**config.mk**
```make
export PLATFORM = ihp-sg13g2
export DESIGN_NAME = mux_n_1_arb_flat
export DESIGN_NICKNAME = d
export VERILOG_FILES = /design/src/rtl/mux_n_1_arb_if.sv /design/src/rtl/mux_n_1_arb.sv /design/src/flat_wrapper.sv
export SDC_FILE = /design/constraint.sdc
export NUM_CORES = 1
export LEC_CHECK = 0
export ABC_AREA = 0
export BUFFER_PORTS_ARGS = -buffer_cell sg13g2_buf_2
export CORE_AREA = 18 18 81 84
export DETAILED_ROUTE_END_ITERATION = 6
export DIE_AREA = 0 0 99 102
export PLACE_DENSITY = 0.84
export SYNTH_ARGS = -nofsm -noshare
export SYNTH_HDL_FRONTEND = slang
export SYNTH_SLANG_ARGS = --single-unit
```
**constraint.sdc**
```tcl
create_clock -name clk -period 1.45 [get_ports clk]
set_input_delay 0.145 -clock clk [delete_from_list [all_inputs] [get_ports clk]]
set_output_delay 0.145 -clock clk [all_outputs]
set_load 0.005 [all_outputs]
```
**src/rtl/mux_n_1_arb_if.sv**
```systemverilog
// mux_n_1_arb_if: channel inputs, select controls and registered output handshake
interface mux_n_1_arb_if #(
  parameter int N = 4,
  parameter int WIDTH = 8,
  parameter int SELW = 2
);
  logic [N*WIDTH-1:0] in_data;
  logic [N-1:0] in_valid;
  logic [N-1:0] in_ready;
  logic mode;
  logic [SELW-1:0] sel;
  logic [WIDTH-1:0] out_data;
  logic [SELW-1:0] out_chan;
  logic out_valid;
  logic out_ready;
  modport master(
    output in_data, in_valid, mode, sel, out_ready,
    input in_ready, out_data, out_chan, out_valid
  );
  modport slave(
    input in_data, in_valid, mode, sel, out_ready,
    output in_ready, out_data, out_chan, out_valid
  );
endinterface

```
**src/rtl/mux_n_1_arb.sv**
```systemverilog
// mux_n_1_arb: N:1 mux with fixed-select or round-robin grant into a single output register
module mux_n_1_arb #(
  parameter int N = 4,
  parameter int WIDTH = 8,
  parameter int SELW = 2
) (
  input logic clk,
  input logic rst_n,
  mux_n_1_arb_if.slave bus
);
  logic [SELW-1:0] ptr;
  logic [SELW-1:0] rr_idx;
  logic [SELW-1:0] c;
  logic [SELW-1:0] grant_idx;
  logic sel_valid;
  logic grant_valid;
  logic load;
  logic [WIDTH-1:0] gdata;
  // round-robin search from ptr+1; scanning farthest-first lets the nearest valid channel win
  always_comb begin
    rr_idx = '0;
    c = '0;
    sel_valid = 1'b0;
    for (int k = N; k >= 1; k--) begin
      c = SELW'((int'(ptr) + k) % N);
      if (bus.in_valid[c]) rr_idx = c;
    end
    for (int i = 0; i < N; i++)
      if (bus.sel == SELW'(i)) sel_valid = bus.in_valid[i];
  end
  // grant, load decision and one-hot accept strobe
  always_comb begin
    grant_idx = bus.mode ? rr_idx : bus.sel;
    grant_valid = bus.mode ? |bus.in_valid : sel_valid;
    load = (!bus.out_valid || bus.out_ready) && grant_valid;
    bus.in_ready = (load && rst_n) ? N'(1) << grant_idx : '0;
    gdata = '0;
    for (int i = 0; i < N; i++)
      if (grant_idx == SELW'(i)) gdata = bus.in_data[i*WIDTH +: WIDTH];
  end
  // output register: capture on load, drain when consumed with nothing new, otherwise hold
  always_ff @(posedge clk or negedge rst_n) begin
    if (!rst_n) begin
      bus.out_data <= '0;
      bus.out_chan <= '0;
      bus.out_valid <= 1'b0;
    end else if (load) begin
      bus.out_data <= gdata;
      bus.out_chan <= grant_idx;
      bus.out_valid <= 1'b1;
    end else if (bus.out_ready) begin
      bus.out_valid <= 1'b0;
    end
  end
  // round-robin pointer follows the last grant in arbitration mode only
  always_ff @(posedge clk or negedge rst_n) begin
    if (!rst_n) ptr <= SELW'(N - 1);
    else if (load && bus.mode) ptr <= grant_idx;
  end
endmodule

```
**src/flat_wrapper.sv**
```systemverilog
// flat-port wrapper written by rule: the top's interface ports become plain ports
module mux_n_1_arb_flat 
#(
  parameter int N = 4,
  parameter int WIDTH = 8,
  parameter int SELW = 2
)
  (clk, rst_n, bus_in_data, bus_in_valid, bus_mode, bus_sel, bus_out_ready, bus_in_ready, bus_out_data, bus_out_chan, bus_out_valid);
  mux_n_1_arb_if #(.N(N), .WIDTH(WIDTH), .SELW(SELW)) bus_i ();
  input logic clk;
  input logic rst_n;
  input wire logic [$bits(bus_i.in_data)-1:0] bus_in_data;
  input wire logic [$bits(bus_i.in_valid)-1:0] bus_in_valid;
  input wire logic [$bits(bus_i.mode)-1:0] bus_mode;
  input wire logic [$bits(bus_i.sel)-1:0] bus_sel;
  input wire logic [$bits(bus_i.out_ready)-1:0] bus_out_ready;
  output wire logic [$bits(bus_i.in_ready)-1:0] bus_in_ready;
  output wire logic [$bits(bus_i.out_data)-1:0] bus_out_data;
  output wire logic [$bits(bus_i.out_chan)-1:0] bus_out_chan;
  output wire logic [$bits(bus_i.out_valid)-1:0] bus_out_valid;
  assign bus_i.in_data = bus_in_data;
  assign bus_i.in_valid = bus_in_valid;
  assign bus_i.mode = bus_mode;
  assign bus_i.sel = bus_sel;
  assign bus_i.out_ready = bus_out_ready;
  assign bus_in_ready = bus_i.in_ready;
  assign bus_out_data = bus_i.out_data;
  assign bus_out_chan = bus_i.out_chan;
  assign bus_out_valid = bus_i.out_valid;
  mux_n_1_arb #(.N(N), .WIDTH(WIDTH), .SELW(SELW)) u_core (.clk(clk), .rst_n(rst_n), .bus(bus_i));
endmodule
```
* Yosys cells after proc, flatten, opt, wreduce, memory -nomap -nowiden
Cells that the tools add are included.
Cells by class: add/sub/neg operators 4, order comparisons 4, eq/ne operators 6, reductions and logical operators 9, shifts and indexed selects 1, mux-type cells 25
Operator list (number):
- $mux W8 | 4
- $lt A2 B3 Y1 const B | 4
- $mux W1 | 11
- $mux W2 | 5
- $bmux W1 S2 | 4
- $eq A2 B2 Y1 const B | 4
- $add A2 B1 Y2 const B | 2
- $add A2 B2 Y2 const B | 2
- $eq A2 B1 Y1 const B | 2
- $logic_not A2 Y1 | 2
- $mux W4 | 1
- $reduce_or A4 Y1 | 1
- $shl A1 B2 Y4 const A | 1
- $logic_and A1 B1 Y1 | 3
- $reduce_bool A2 Y1 | 1
- $logic_not A1 Y1 | 1
- $logic_or A1 B1 Y1 | 1
Word-level totals: output and inout bits 15, logic and storage cells 53, flip-flop bits (word level) 13, input port bits 42

* Depth between registers and ports, before layout
Gate-level depths: netlist of the first run.
depth after elaboration 13, depth in mapped cells 8, depth with buffers taken out 6

* Least setup slack after synthesis of the first run
Ideal clock, no wire load.
kind register to register, start register u_core.ptr[1], end register, netlist name u_core.bus.out_data[3], cell stages (with the launch flop) 9, slack 0.229 ns, buffers on the path 2, arrival 1.100 ns, library setup time 0.122 ns, required time 1.328 ns, period minus slack after synthesis 1.221 ns, cell sequence dfrbpq_1 > nand2b_2 > a21oi_1 > o21ai_1 > a22oi_1 > buf_4 > buf_16 > mux4_1 > mux2_1
Between the ends: word-level cells in the longest chain between the ends 13, elaborated cells on any way between the ends 25, those cells by class add/sub: 4; eq/ne: 3; mux: 17; reduce/logical: 1
RTL lines:
- from (decl) | RTL line mux_n_1_arb.sv:11 | logic [SELW-1:0] ptr;
- from (signal assigned) | RTL line mux_n_1_arb.sv:57 | if (!rst_n) ptr <= SELW'(N - 1);
- from (signal assigned) | RTL line mux_n_1_arb.sv:58 | else if (load && bus.mode) ptr <= grant_idx;
- $add A2 B1 Y2 | RTL line mux_n_1_arb.sv:25 | c = SELW'((int'(ptr) + k) % N);
- $bmux W1 S2 | RTL line mux_n_1_arb.sv:26 | if (bus.in_valid[c]) rr_idx = c;
- $mux W1 (implied by the code) | RTL line mux_n_1_arb.sv:26
- $mux W2 (3 in a row) | RTL line mux_n_1_arb.sv:26
- $mux W2 * | RTL line mux_n_1_arb.sv:26
- $mux W2 * | RTL line mux_n_1_arb.sv:33 | grant_idx = bus.mode ? rr_idx : bus.sel;
- $logic_not A2 Y1 | RTL line mux_n_1_arb.sv:39 | if (grant_idx == SELW'(i)) gdata = bus.in_data[i*WIDTH +: WIDTH];
- $mux W8 (3 in a row) | RTL line mux_n_1_arb.sv:39
- $mux W8 * | RTL line mux_n_1_arb.sv:39
Every way passes the cells marked *; elsewhere a longest branch is shown, timed or not. The select of a mux whose other input is x is not followed. A chain may end at the register's enable or synchronous reset.

* Final worst setup path of the first run
start register u_core.ptr[1], end output port bus_in_ready[1]
Between the ends: word-level cells in the longest chain between the ends 10, elaborated cells on any way between the ends 19, those cells by class add/sub: 4; shift: 1; mux: 14
RTL lines:
- $add A2 B1 Y2 | RTL line mux_n_1_arb.sv:25
- $bmux W1 S2 | RTL line mux_n_1_arb.sv:26
- $mux W1 (implied by the code) | RTL line mux_n_1_arb.sv:26
- $mux W2 (3 in a row) | RTL line mux_n_1_arb.sv:26
- $mux W2 * | RTL line mux_n_1_arb.sv:26
- $mux W2 * | RTL line mux_n_1_arb.sv:33
- $shl A1 B2 Y4 * | RTL line mux_n_1_arb.sv:36 | bus.in_ready = (load && rst_n) ? N'(1) << grant_idx : '0;
- $mux W4 * | RTL line mux_n_1_arb.sv:36
- to (decl) | RTL line flat_wrapper.sv:17 | output wire logic [$bits(bus_i.in_ready)-1:0] bus_in_ready;
Marks and branches as above.

==> flow_metrics.env, run 1 <==
export IMPL_fin_nets=200
export IMPL_io_pins=57
export IMPL_cts_buffers=3
export IMPL_hpwl_mm=3.72
export IMPL_worst_pin_slew_ns=0.236
export IMPL_critPathSlowestCell="dfrbpq_2"
export IMPL_netlist_instances=83
export IMPL_drtPass1Iterations=4
export IMPL_fmax_ghz=0.698
export IMPL_slew_headroom_pct=90.6
export IMPL_die_w_um=99
export IMPL_vias=938
export IMPL_p_switching_w=0.000369
export IMPL_switching_share_pct=25.2
export IMPL_cp_required_ns=1.31
export IMPL_clock_sinks=13
export IMPL_status="finished, final reports clean"
export IMPL_fp_coreArea_um2=4010
export IMPL_reg2reg_slack_ns=0.05
export IMPL_intPower_w=0.00109
export IMPL_timing_rr_end="u_core.bus.out_data[6]"
export IMPL_hold_buffers=0
export IMPL_p_clk_share_pct=8.2
export IMPL_placed_area_um2=2150
export IMPL_layout_common_cells="buf_2, buf_1, dfrbpq_1, mux2_1, mux4_1"
export IMPL_drv_fanout=0
export IMPL_worstReg2RegStart="u_core.ptr[1]"
export IMPL_maxCapViolations=0
export IMPL_cts_tree="done"
export IMPL_path_cells="nand2b_2 -> a21o_1 -> nand3_1 -> mux2_2 -> buf_4 -> inv_1 -> nor4_2 -> buf_2"
export IMPL_period_needed_ns=1.43
export IMPL_grt_pass1_vias=956
export IMPL_leakage_nw=122
export IMPL_pwr_share_comb_pct=41.8
export IMPL_syn_nets=125
export IMPL_wire_per_inst_um=28.6
export IMPL_ant_nets=0
export IMPL_worstSetupPathType="register to primary output"
export IMPL_holdWs_ns=0.160
export IMPL_die_area_um2=10100
export IMPL_taps=0
export IMPL_cp_top_family="simple AND/OR/NAND/NOR gates"
export IMPL_synth_avg_cell_area_um2=20.2
export IMPL_grt_overflow=0
export IMPL_setup_worst_path_end_class="primary output"
export IMPL_slowest_delay_ns=0.22
export IMPL_startpoint_type="register"
export IMPL_seq_power_share_pct=50.0
export IMPL_clk_latency_ns=0.17
export IMPL_p_per_area_nw_per_um2=630
export IMPL_path_max_fanout=6
export IMPL_syn_area_um2=1670
export IMPL_ys_ff_latch=13
export IMPL_cts_path_max_buffers=2
export IMPL_ys_types=26
export IMPL_final_setup_viol_count=0
export IMPL_num_rows=17
export IMPL_drt_vias_per_instance=5.97
export IMPL_multi_input_area_um2=945
export IMPL_slew_viol_final=0
export IMPL_portBuffers=56
export IMPL_clockRootBuffer="buf_2"
export IMPL_hp_class="primary input to asynchronous set/reset pin"
export IMPL_hold_viol_final=0
export IMPL_start_util_pct=41.8
export IMPL_grt_pass1_wl_mm=6.49
export IMPL_grt_setup_unrepaired="yes"
export IMPL_cts_clk_slew_worst_paths_ns=0.08
export IMPL_diodes=0
export IMPL_h_tree_depth=1
export IMPL_grt_max_degree=9
export IMPL_seq_area_um2=640
export IMPL_seq_area_frac_synth_pct=38.0
export IMPL_layout_commonest_cell="buf_2"
export IMPL_cp_arrival_ns=1.29
export IMPL_finClkSkew_ns=0.00483
export IMPL_antenna_found_initial=0
export IMPL_drcViolationCount=0
export IMPL_finalPower_w=0.00146
export IMPL_die_y_um=102
export IMPL_yosysWarnings=1
export IMPL_gp_congestion=0.533
export IMPL_fillers=215
export IMPL_design_area_um2=2320
export IMPL_syn2layout_area_growth_pct=38.5
export IMPL_drt_total_wl_mm=4.48
export IMPL_drive_above_1_share_pct=46.5
export IMPL_crit_buf_inv=3
export IMPL_rr_worst_depth=8
export IMPL_drt_iter0_markers=90
export IMPL_finalCritPeriodShare_pct=98.8
export IMPL_ir_worst_vdd_mv=3.53
export IMPL_track_usage_pct=5.85
==> cell type report <==
class / count / area share [%]
sequential: 13 / 27.6
multi-input combinational: 61 / 40.8
clock buffer: 3 / 1.17
inverter: 5 / 1.17
timing repair buffer: 74 / 29.0
clock inverter: 1 / 0.235
==> power by group through the flow <==
stage / sequential, W / clock [W] / combinational [W]
floorplan: 0.000726 / 0 / 0.000376
global placement: 0.000730 / 0 / 0.000518
detailed placement: 0.000740 / 0 / 0.000534
CTS: 0.000732 / 0.000119 / 0.000567
global route: 0.000741 / 0.000138 / 0.000655
finish: 0.000730 / 0.000119 / 0.000611
==> metrics by stage <==
stage,cells,setup TNS (ns),utilization [%],setup slack [ns]
2_1_floorplan,83,0,-,0.229
3_3_place_gp,143,0,53.7,0.144
3_5_place_dp,143,0,53.7,0.0480
4_1_cts,150,0,55.7,0.00192
5_1_grt,157,-0.373,57.8,-0.116
6_report,157,0,57.8,0.0171
==> how the worst max path moves through the flow <==
stage / from / to / slack (ns) / depth (start not counted)
2_1_floorplan: u_core.ptr[1] / u_core.bus.out_data[3] / 0.23 / 8
3_3_place_gp: u_core.ptr[1] / u_core.bus.out_data[1] / 0.14 / 7
3_5_place_dp: u_core.ptr[1] / u_core.bus.out_data[6] / 0.05 / 7
4_1_cts: u_core.ptr[1] / bus_in_ready[0] / 0.002 / 7
5_1_grt: u_core.ptr[1] / bus_in_ready[1] / -0.12 / 7
6_report: u_core.ptr[1] / bus_in_ready[1] / 0.02 / 8
==> worst reg2reg max path, delay by kind of cell (launching register included) <==
family | cells | stage delay (ns)
AO/OA/AOI/OAI | 3 | 0.35
buffers and inverters | 2 | 0.23
flip-flops | 1 | 0.22
multiplexers | 2 | 0.35
AND/OR/NAND/NOR | 1 | 0.14
==> sequential cells by signal (all words and copies together), names as in the netlist <==
name	cells
u_core.bus.out_chan	2
u_core.ptr	2
u_core.bus.out_valid	1
u_core.bus.out_data	8
==> layer usage <==
| metal | global-route usage [%] | part of all wire (%) | wire [µm] | up-vias |
|---|---|---|---|---|
| Metal1 | - | - | - | 476 |
| Metal2 | 15.5 | 56 | 2520 | 444 |
| Metal3 | 8.58 | 42 | 1890 | 18 |
| Metal4 | 0 | 1.8 | 81 | 0 |
| Metal5 | 0 | 0 | 0 | - |
==> Yosys cell counts, drive strengths merged <==
master,instances,area [µm²]
or3,1,12.7
nand3b,1,12.7
mux2,11,203
o21ai,6,54.4
a22oi,1,10.8
nand3,3,27.2
and4,2,29.0
a21o,1,12.7
dfrbpq,13,637
buf,4,92.5
or2,2,18.1
inv,5,27.2
a21oi,4,36.3
nand2b,6,59.9
nor2b,3,27.2
a221oi,1,14.5
and2,2,18.1
nand2,7,54.4
nor4,2,21.8
mux4,8,305
==> kinds of logic after synthesis <==
kind of cell | after synthesis | share of synthesized area [%]
flops | 13 | 38.0
mux | 19 | 30.3
compound gates | 13 | 7.69
simple gates | 29 | 16.8
buf+inv | 9 | 7.15
==> what timing repair did <==
action                                  4_1_cts  5_1_grt
hold endpoints to repair                      0        0
pin swaps                                     2        8
endpoints found under the setup margin        4        9
resized for setup                             5        5
setup buffers                                 3        7
(Power assumes the default switching activity.)
==> run 2, diff against run 1 <==
Settings changed: RECOVER_POWER from default to 50, REMOVE_ABC_BUFFERS from default to 1.
==> run 2 against run 1 <==
Non-clock buffer count grew 3. Highest routed layer unchanged. Register-to-register slack about the same. Count of clock-buffer cells in the layout unchanged. Largest cell class unchanged. Clock power increased by 6%. First-iteration DRC count increased by 27%. Largest power group unchanged. Sequential cell count did not move. Sequential power is essentially flat. Die area unchanged.
==> flow_metrics.env, run 2 (same netlist as run 1, synthesis figures left out) <==
export IMPL_status="finished, final reports clean"
export IMPL_cts_tree="done"
export IMPL_die_w_um=99
export IMPL_seq_area_um2=640
export IMPL_ir_worst_vdd_mv=1.84
export IMPL_fin_nets=203
export IMPL_worstReg2RegStart="u_core.ptr[1]"
export IMPL_cp_required_ns=1.31
export IMPL_hp_class="primary input to register"
export IMPL_worstSetupPathType="register to primary output"
export IMPL_drt_iter0_markers=114
export IMPL_cts_buffers=3
export IMPL_fillers=212
export IMPL_placed_area_um2=2140
export IMPL_p_per_area_nw_per_um2=638
export IMPL_antenna_found_initial=0
export IMPL_p_clk_share_pct=8.5
export IMPL_final_setup_viol_count=0
export IMPL_drt_vias_per_instance=5.60
export IMPL_intPower_w=0.00110
export IMPL_h_tree_depth=1
export IMPL_finalCritPeriodShare_pct=99.4
export IMPL_period_needed_ns=1.44
export IMPL_gp_congestion=0.523
export IMPL_wl_metal3_mm=1.98
export IMPL_ant_nets=0
export IMPL_maxCapViolations=0
export IMPL_clk_latency_ns=0.18
export IMPL_grt_pass1_vias=899
export IMPL_leakage_nw=122
export IMPL_path_max_fanout=8
export IMPL_setup_worst_path_end_class="primary output"
export IMPL_top_regs="u_core.bus.out_data x8, u_core.bus.out_chan x2, u_core.ptr x2"
export IMPL_top_register="u_core.bus.out_data"
export IMPL_portBuffers=56
export IMPL_wl_metal2_mm=2.62
export IMPL_layout_commonest_cell="buf_2"
export IMPL_grt_pass1_wl_mm=6.65
export IMPL_drcViolationCount=0
export IMPL_slew_headroom_pct=90.8
export IMPL_reg2reg_slack_ns=0.05
export IMPL_seq_power_share_pct=49.1
export IMPL_hpwl_mm=3.85
export IMPL_largest_reg_flops=8
export IMPL_track_usage_pct=6.06
export IMPL_layout_common_cells="buf_2, buf_1, dfrbpq_1, mux2_1, mux4_1"
export IMPL_drive_above_1_share_pct=43.1
export IMPL_taps=0
export IMPL_setup_tns_ns=0
export IMPL_cts_path_max_buffers=2
export IMPL_drt_total_wl_mm=4.66
export IMPL_slew_viol_final=0
export IMPL_rr_worst_depth=8
export IMPL_clock_sinks=13
export IMPL_worst_pin_slew_ns=0.231
export IMPL_io_pins=57
export IMPL_diodes=0
export IMPL_wire_per_inst_um=29.2
export IMPL_grt_overflow=0
export IMPL_cp_arrival_ns=1.30
export IMPL_die_area_um2=10100
export IMPL_fp_coreArea_um2=4010
export IMPL_vias=896
export IMPL_design_area_um2=2340
export IMPL_finClkSkew_ns=0.00321
export IMPL_syn2layout_area_growth_pct=39.5
export IMPL_start_util_pct=41.8
export IMPL_hold_path_startpoint="bus_out_ready"
export IMPL_num_rows=17
export IMPL_min_to="u_core.bus.out_valid"
export IMPL_wl_metal4_um=63
export IMPL_drv_fanout=0
export IMPL_fmax_ghz=0.694
export IMPL_holdPathStages=3
export IMPL_grt_max_degree=9
export IMPL_switching_share_pct=25.9
export IMPL_grt_setup_unrepaired="yes"
export IMPL_timing_rr_end="u_core.bus.out_data[0]"
export IMPL_p_switching_w=0.000386
export IMPL_pwr_share_comb_pct=42.4
export IMPL_hold_viol_final=0
export IMPL_clockRootBuffer="buf_2"
export IMPL_drtPass1Iterations=4
export IMPL_cts_clk_slew_worst_paths_ns=0.08
export IMPL_die_y_um=102
export IMPL_startpoint_type="register"
export IMPL_multi_input_area_um2=940
run 2: changes by cell type in the layout (fill, tap and decap cells not counted), sizes merged:
cell  before  now
buf       77   80
run 2: how the worst max path moves through the flow:
| stage | startpoint | to | slack [ns] | cells past startpoint |
|---|---|---|---|---|
| 6_report | u_core.ptr[1] | bus_in_ready[3] | 0.009 | 7 |
| 3_3_place_gp | u_core.ptr[1] | bus_in_ready[0] | 0.16 | 7 |
| 4_1_cts | u_core.ptr[1] | bus_in_ready[3] | 0.02 | 7 |
| 5_1_grt | u_core.ptr[1] | bus_in_ready[3] | -0.08 | 7 |
| 3_5_place_dp | u_core.ptr[1] | u_core.bus.out_data[6] | 0.08 | 7 |
| 2_1_floorplan | u_core.ptr[1] | u_core.bus.out_data[1] | -0.11 | 6 |
run 2: per-stage QoR:
stage               util (%)  total power [W]  hold WS, ns  setup WS (ns)  cells
detailed placement      53.4          0.00127        0.283         0.0761    142
CTS                     55.2          0.00141        0.155         0.0212    149
global route            58.3          0.00156        0.172        -0.0833    160
global placement        53.4          0.00124        0.275          0.158    142
floorplan                  -          0.00105        0.242         -0.115     79
finish                  58.3          0.00149        0.180        0.00926    160
run 2: area by class of cell:
type	count	area share [%]
multi-input cells	61	40.2
inverters	5	1.40
clock buffers	3	1.16
clock inverters	1	0.233
flip-flops and latches	13	27.4
repair buffers	77	29.6
run 2: power groups by stage:
stage	Clock (W)	Sequential (W)	Combinational, W
4_1_cts	0.000126	0.000734	0.000546
2_1_floorplan	0	0.000726	0.000328
3_5_place_dp	0	0.000741	0.000529
5_1_grt	0.000143	0.000748	0.000672
3_3_place_gp	0	0.000730	0.000513
6_report	0.000126	0.000732	0.000632
run 2: repair_timing:
item	4_1_cts	5_1_grt
setup buffers	3	11
endpoints found under the setup margin	4	8
pin swaps	1	5
gates resized for setup	2	9
hold buffers	0	0
run 2: layer usage:
layer,track usage [%],part of all wire [%],vias up
Metal5,0,0,-
Metal2,16.5,56,394
Metal3,8.55,42,21
Metal4,0,1.4,0
Metal1,-,-,481
run 2: worst max-delay path, cell delays in order, from the launching register on:
cell and delay [ns]:
dfrbpq_2 0.23, nand2b_2 0.11, nand2_2 0.06, a221oi_1 0.17, a22oi_1 0.14, buf_8 0.12, nor4_2 0.16, buf_2 0.12
==> run 3, diff against run 2 <==
Settings changed: RECOVER_POWER 50 to default.
==> run 3 against run 2 <==
Sequential cell count stayed put. Final area rose by 0.23%. Global-route usage did not move. Combinational power up 0.6%. Worst setup slack worse by 0.0026 ns. Die area unchanged. Critical endpoint unchanged. Largest cell class unchanged. Highest routed layer is now Metal5.
==> flow_metrics.env, run 3 (same netlist as run 1, synthesis figures left out) <==
export IMPL_p_per_area_nw_per_um2=638
export IMPL_ant_nets=0
export IMPL_io_pins=57
export IMPL_cp_arrival_ns=1.30
export IMPL_wl_metal4_um=86
export IMPL_vias=905
export IMPL_hold_buffers=0
export IMPL_intPower_w=0.00111
export IMPL_drcViolationCount=0
export IMPL_grt_overflow=0
export IMPL_drt_total_wl_mm=4.68
export IMPL_slowest_delay_ns=0.23
export IMPL_cts_clk_slew_worst_paths_ns=0.08
export IMPL_grt_max_degree=9
export IMPL_clk_latency_ns=0.18
export IMPL_period_needed_ns=1.44
export IMPL_seq_power_share_pct=49.0
export IMPL_top_register="u_core.bus.out_data"
export IMPL_grt_use_metal4_pct=0
export IMPL_antenna_found_initial=0
export IMPL_setup_worst_path_end_class="primary output"
export IMPL_worstSetupPathType="register to primary output"
export IMPL_syn2layout_area_growth_pct=39.9
export IMPL_die_w_um=99
export IMPL_grt_pass1_vias=899
export IMPL_setup_tns_ns=0
export IMPL_grt_pass1_wl_mm=6.65
export IMPL_timing_rr_end="u_core.bus.out_data[0]"
export IMPL_path_max_fanout=8
export IMPL_p_switching_w=0.000386
export IMPL_drt_iter0_markers=88
export IMPL_clock_sinks=13
export IMPL_ir_worst_vdd_mv=1.84
export IMPL_wl_metal3_mm=1.98
export IMPL_cp_required_ns=1.31
export IMPL_multi_input_area_um2=940
export IMPL_grt_setup_unrepaired="yes"
export IMPL_drv_fanout=0
export IMPL_h_tree_depth=1
export IMPL_largest_reg_flops=8
export IMPL_fmax_ghz=0.693
export IMPL_fin_nets=203
export IMPL_worstReg2RegStart="u_core.ptr[1]"
export IMPL_worst_pin_slew_ns=0.231
export IMPL_crit_buf_inv=2
export IMPL_pwr_share_comb_pct=42.5
export IMPL_maxCapViolations=0
export IMPL_drive_above_1_share_pct=45.0
export IMPL_reg2reg_slack_ns=0.04
export IMPL_hpwl_mm=3.85
export IMPL_hold_viol_final=0
export IMPL_holdWs_ns=0.153
export IMPL_critPathSlowestCell="dfrbpq_2"
export IMPL_gp_congestion=0.523
export IMPL_path_cells="nand2b_2 -> nand2_2 -> a221oi_1 -> a22oi_1 -> buf_8 -> nor4_2 -> buf_2"
export IMPL_diodes=0
export IMPL_switching_share_pct=25.9
export IMPL_grt_util_metal2_pct=16.5
export IMPL_slew_viol_final=0
export IMPL_layout_common_cells="buf_2, buf_1, dfrbpq_1, mux2_1, mux4_1"
export IMPL_drt_vias_per_instance=5.66
export IMPL_clockRootBuffer="buf_2"
export IMPL_fillers=209
export IMPL_cp_top_family="simple AND/OR/NAND/NOR gates"
export IMPL_hp_class="primary input to asynchronous set/reset pin"
export IMPL_grt_use_metal3_pct=8.55
export IMPL_cts_tree="done"
export IMPL_die_area_um2=10100
export IMPL_fp_coreArea_um2=4010
export IMPL_leakage_nw=122
export IMPL_top_regs="u_core.bus.out_data x8, u_core.bus.out_chan x2, u_core.ptr x2"
export IMPL_track_usage_pct=6.06
export IMPL_status="finished, final reports clean"
export IMPL_portBuffers=56
export IMPL_finClkSkew_ns=0.00270
export IMPL_finalCritPeriodShare_pct=99.5
export IMPL_num_rows=17
export IMPL_rr_worst_depth=8
export IMPL_p_clk_share_pct=8.5
export IMPL_start_util_pct=41.8
export IMPL_final_setup_viol_count=0
export IMPL_seq_area_um2=640
export IMPL_cts_path_max_buffers=2
export IMPL_wl_metal2_mm=2.60
export IMPL_grt_busiest_layer="Metal2"
export IMPL_drtPass1Iterations=4
export IMPL_taps=0
export IMPL_cts_buffers=3
export IMPL_die_y_um=102
export IMPL_startpoint_type="register"
export IMPL_wire_per_inst_um=29.2
export IMPL_layout_commonest_cell="buf_2"
export IMPL_slew_headroom_pct=90.8
run 3: changes by cell type in the layout (fill, tap and decap cells not counted):
cell   before  now
buf_1      20   17
buf_2      58   61
run 3: worst max-delay path by stage:
stage,slack (ns),start,depth (start not counted),endpoint
3_3_place_gp,0.16,u_core.ptr[1],7,bus_in_ready[0]
3_5_place_dp,0.08,u_core.ptr[1],7,u_core.bus.out_data[6]
6_report,0.007,u_core.ptr[1],7,bus_in_ready[3]
4_1_cts,0.02,u_core.ptr[1],7,bus_in_ready[3]
5_1_grt,-0.08,u_core.ptr[1],7,bus_in_ready[3]
2_1_floorplan,-0.11,u_core.ptr[1],6,u_core.bus.out_data[1]
run 3: power by group through the flow:
| stage | combinational (W) | sequential, W | clock (W) |
|---|---|---|---|
| after floorplan | 0.000328 | 0.000726 | 0 |
| after global placement | 0.000513 | 0.000730 | 0 |
| after detailed placement | 0.000529 | 0.000741 | 0 |
| after CTS | 0.000546 | 0.000734 | 0.000126 |
| after global routing | 0.000677 | 0.000749 | 0.000143 |
| final | 0.000636 | 0.000733 | 0.000127 |
run 3: repair_timing:
item                                   CTS  global route
setup endpoints to repair                4             8
cloned                                   0             0
resized for setup                        2             9
pin swaps                                1             5
endpoints found under the hold margin    0             0
setup buffers                            3            11
run 3: area by class of cell:
type	count	area share (%)
multi-input cells	61	40.1
repair buffers	77	29.7
flip-flops and latches	13	27.3
inverters	5	1.39
clock buffers	3	1.16
clock inverters	1	0.232
run 3: layer usage:
layer,vias to the layer above,part of all wire [%]
Metal5,-,0.24
Metal4,2,1.8
Metal3,25,42
Metal2,396,55
Metal1,482,-
run 3: per-stage QoR:
stage                     utilization, %  cell area, µm²  power, W  setup slack, ns  std cells
final                               58.4            2340   0.00149          0.00664        160
after global routing                58.4            2340   0.00157          -0.0833        160
after CTS                           55.2            2210   0.00141           0.0212        149
after detailed placement            53.4            2140   0.00127           0.0761        142
after global placement              53.4            2140   0.00124            0.158        142
after floorplan                        -            1580   0.00105           -0.115         79
run 3: worst reg2reg max path, delay by kind of cell (launching register included):
kind | cells | stage delay (ns)
mux | 3 | 0.57
buf+inv | 2 | 0.30
flops | 1 | 0.23
simple gates | 3 | 0.22
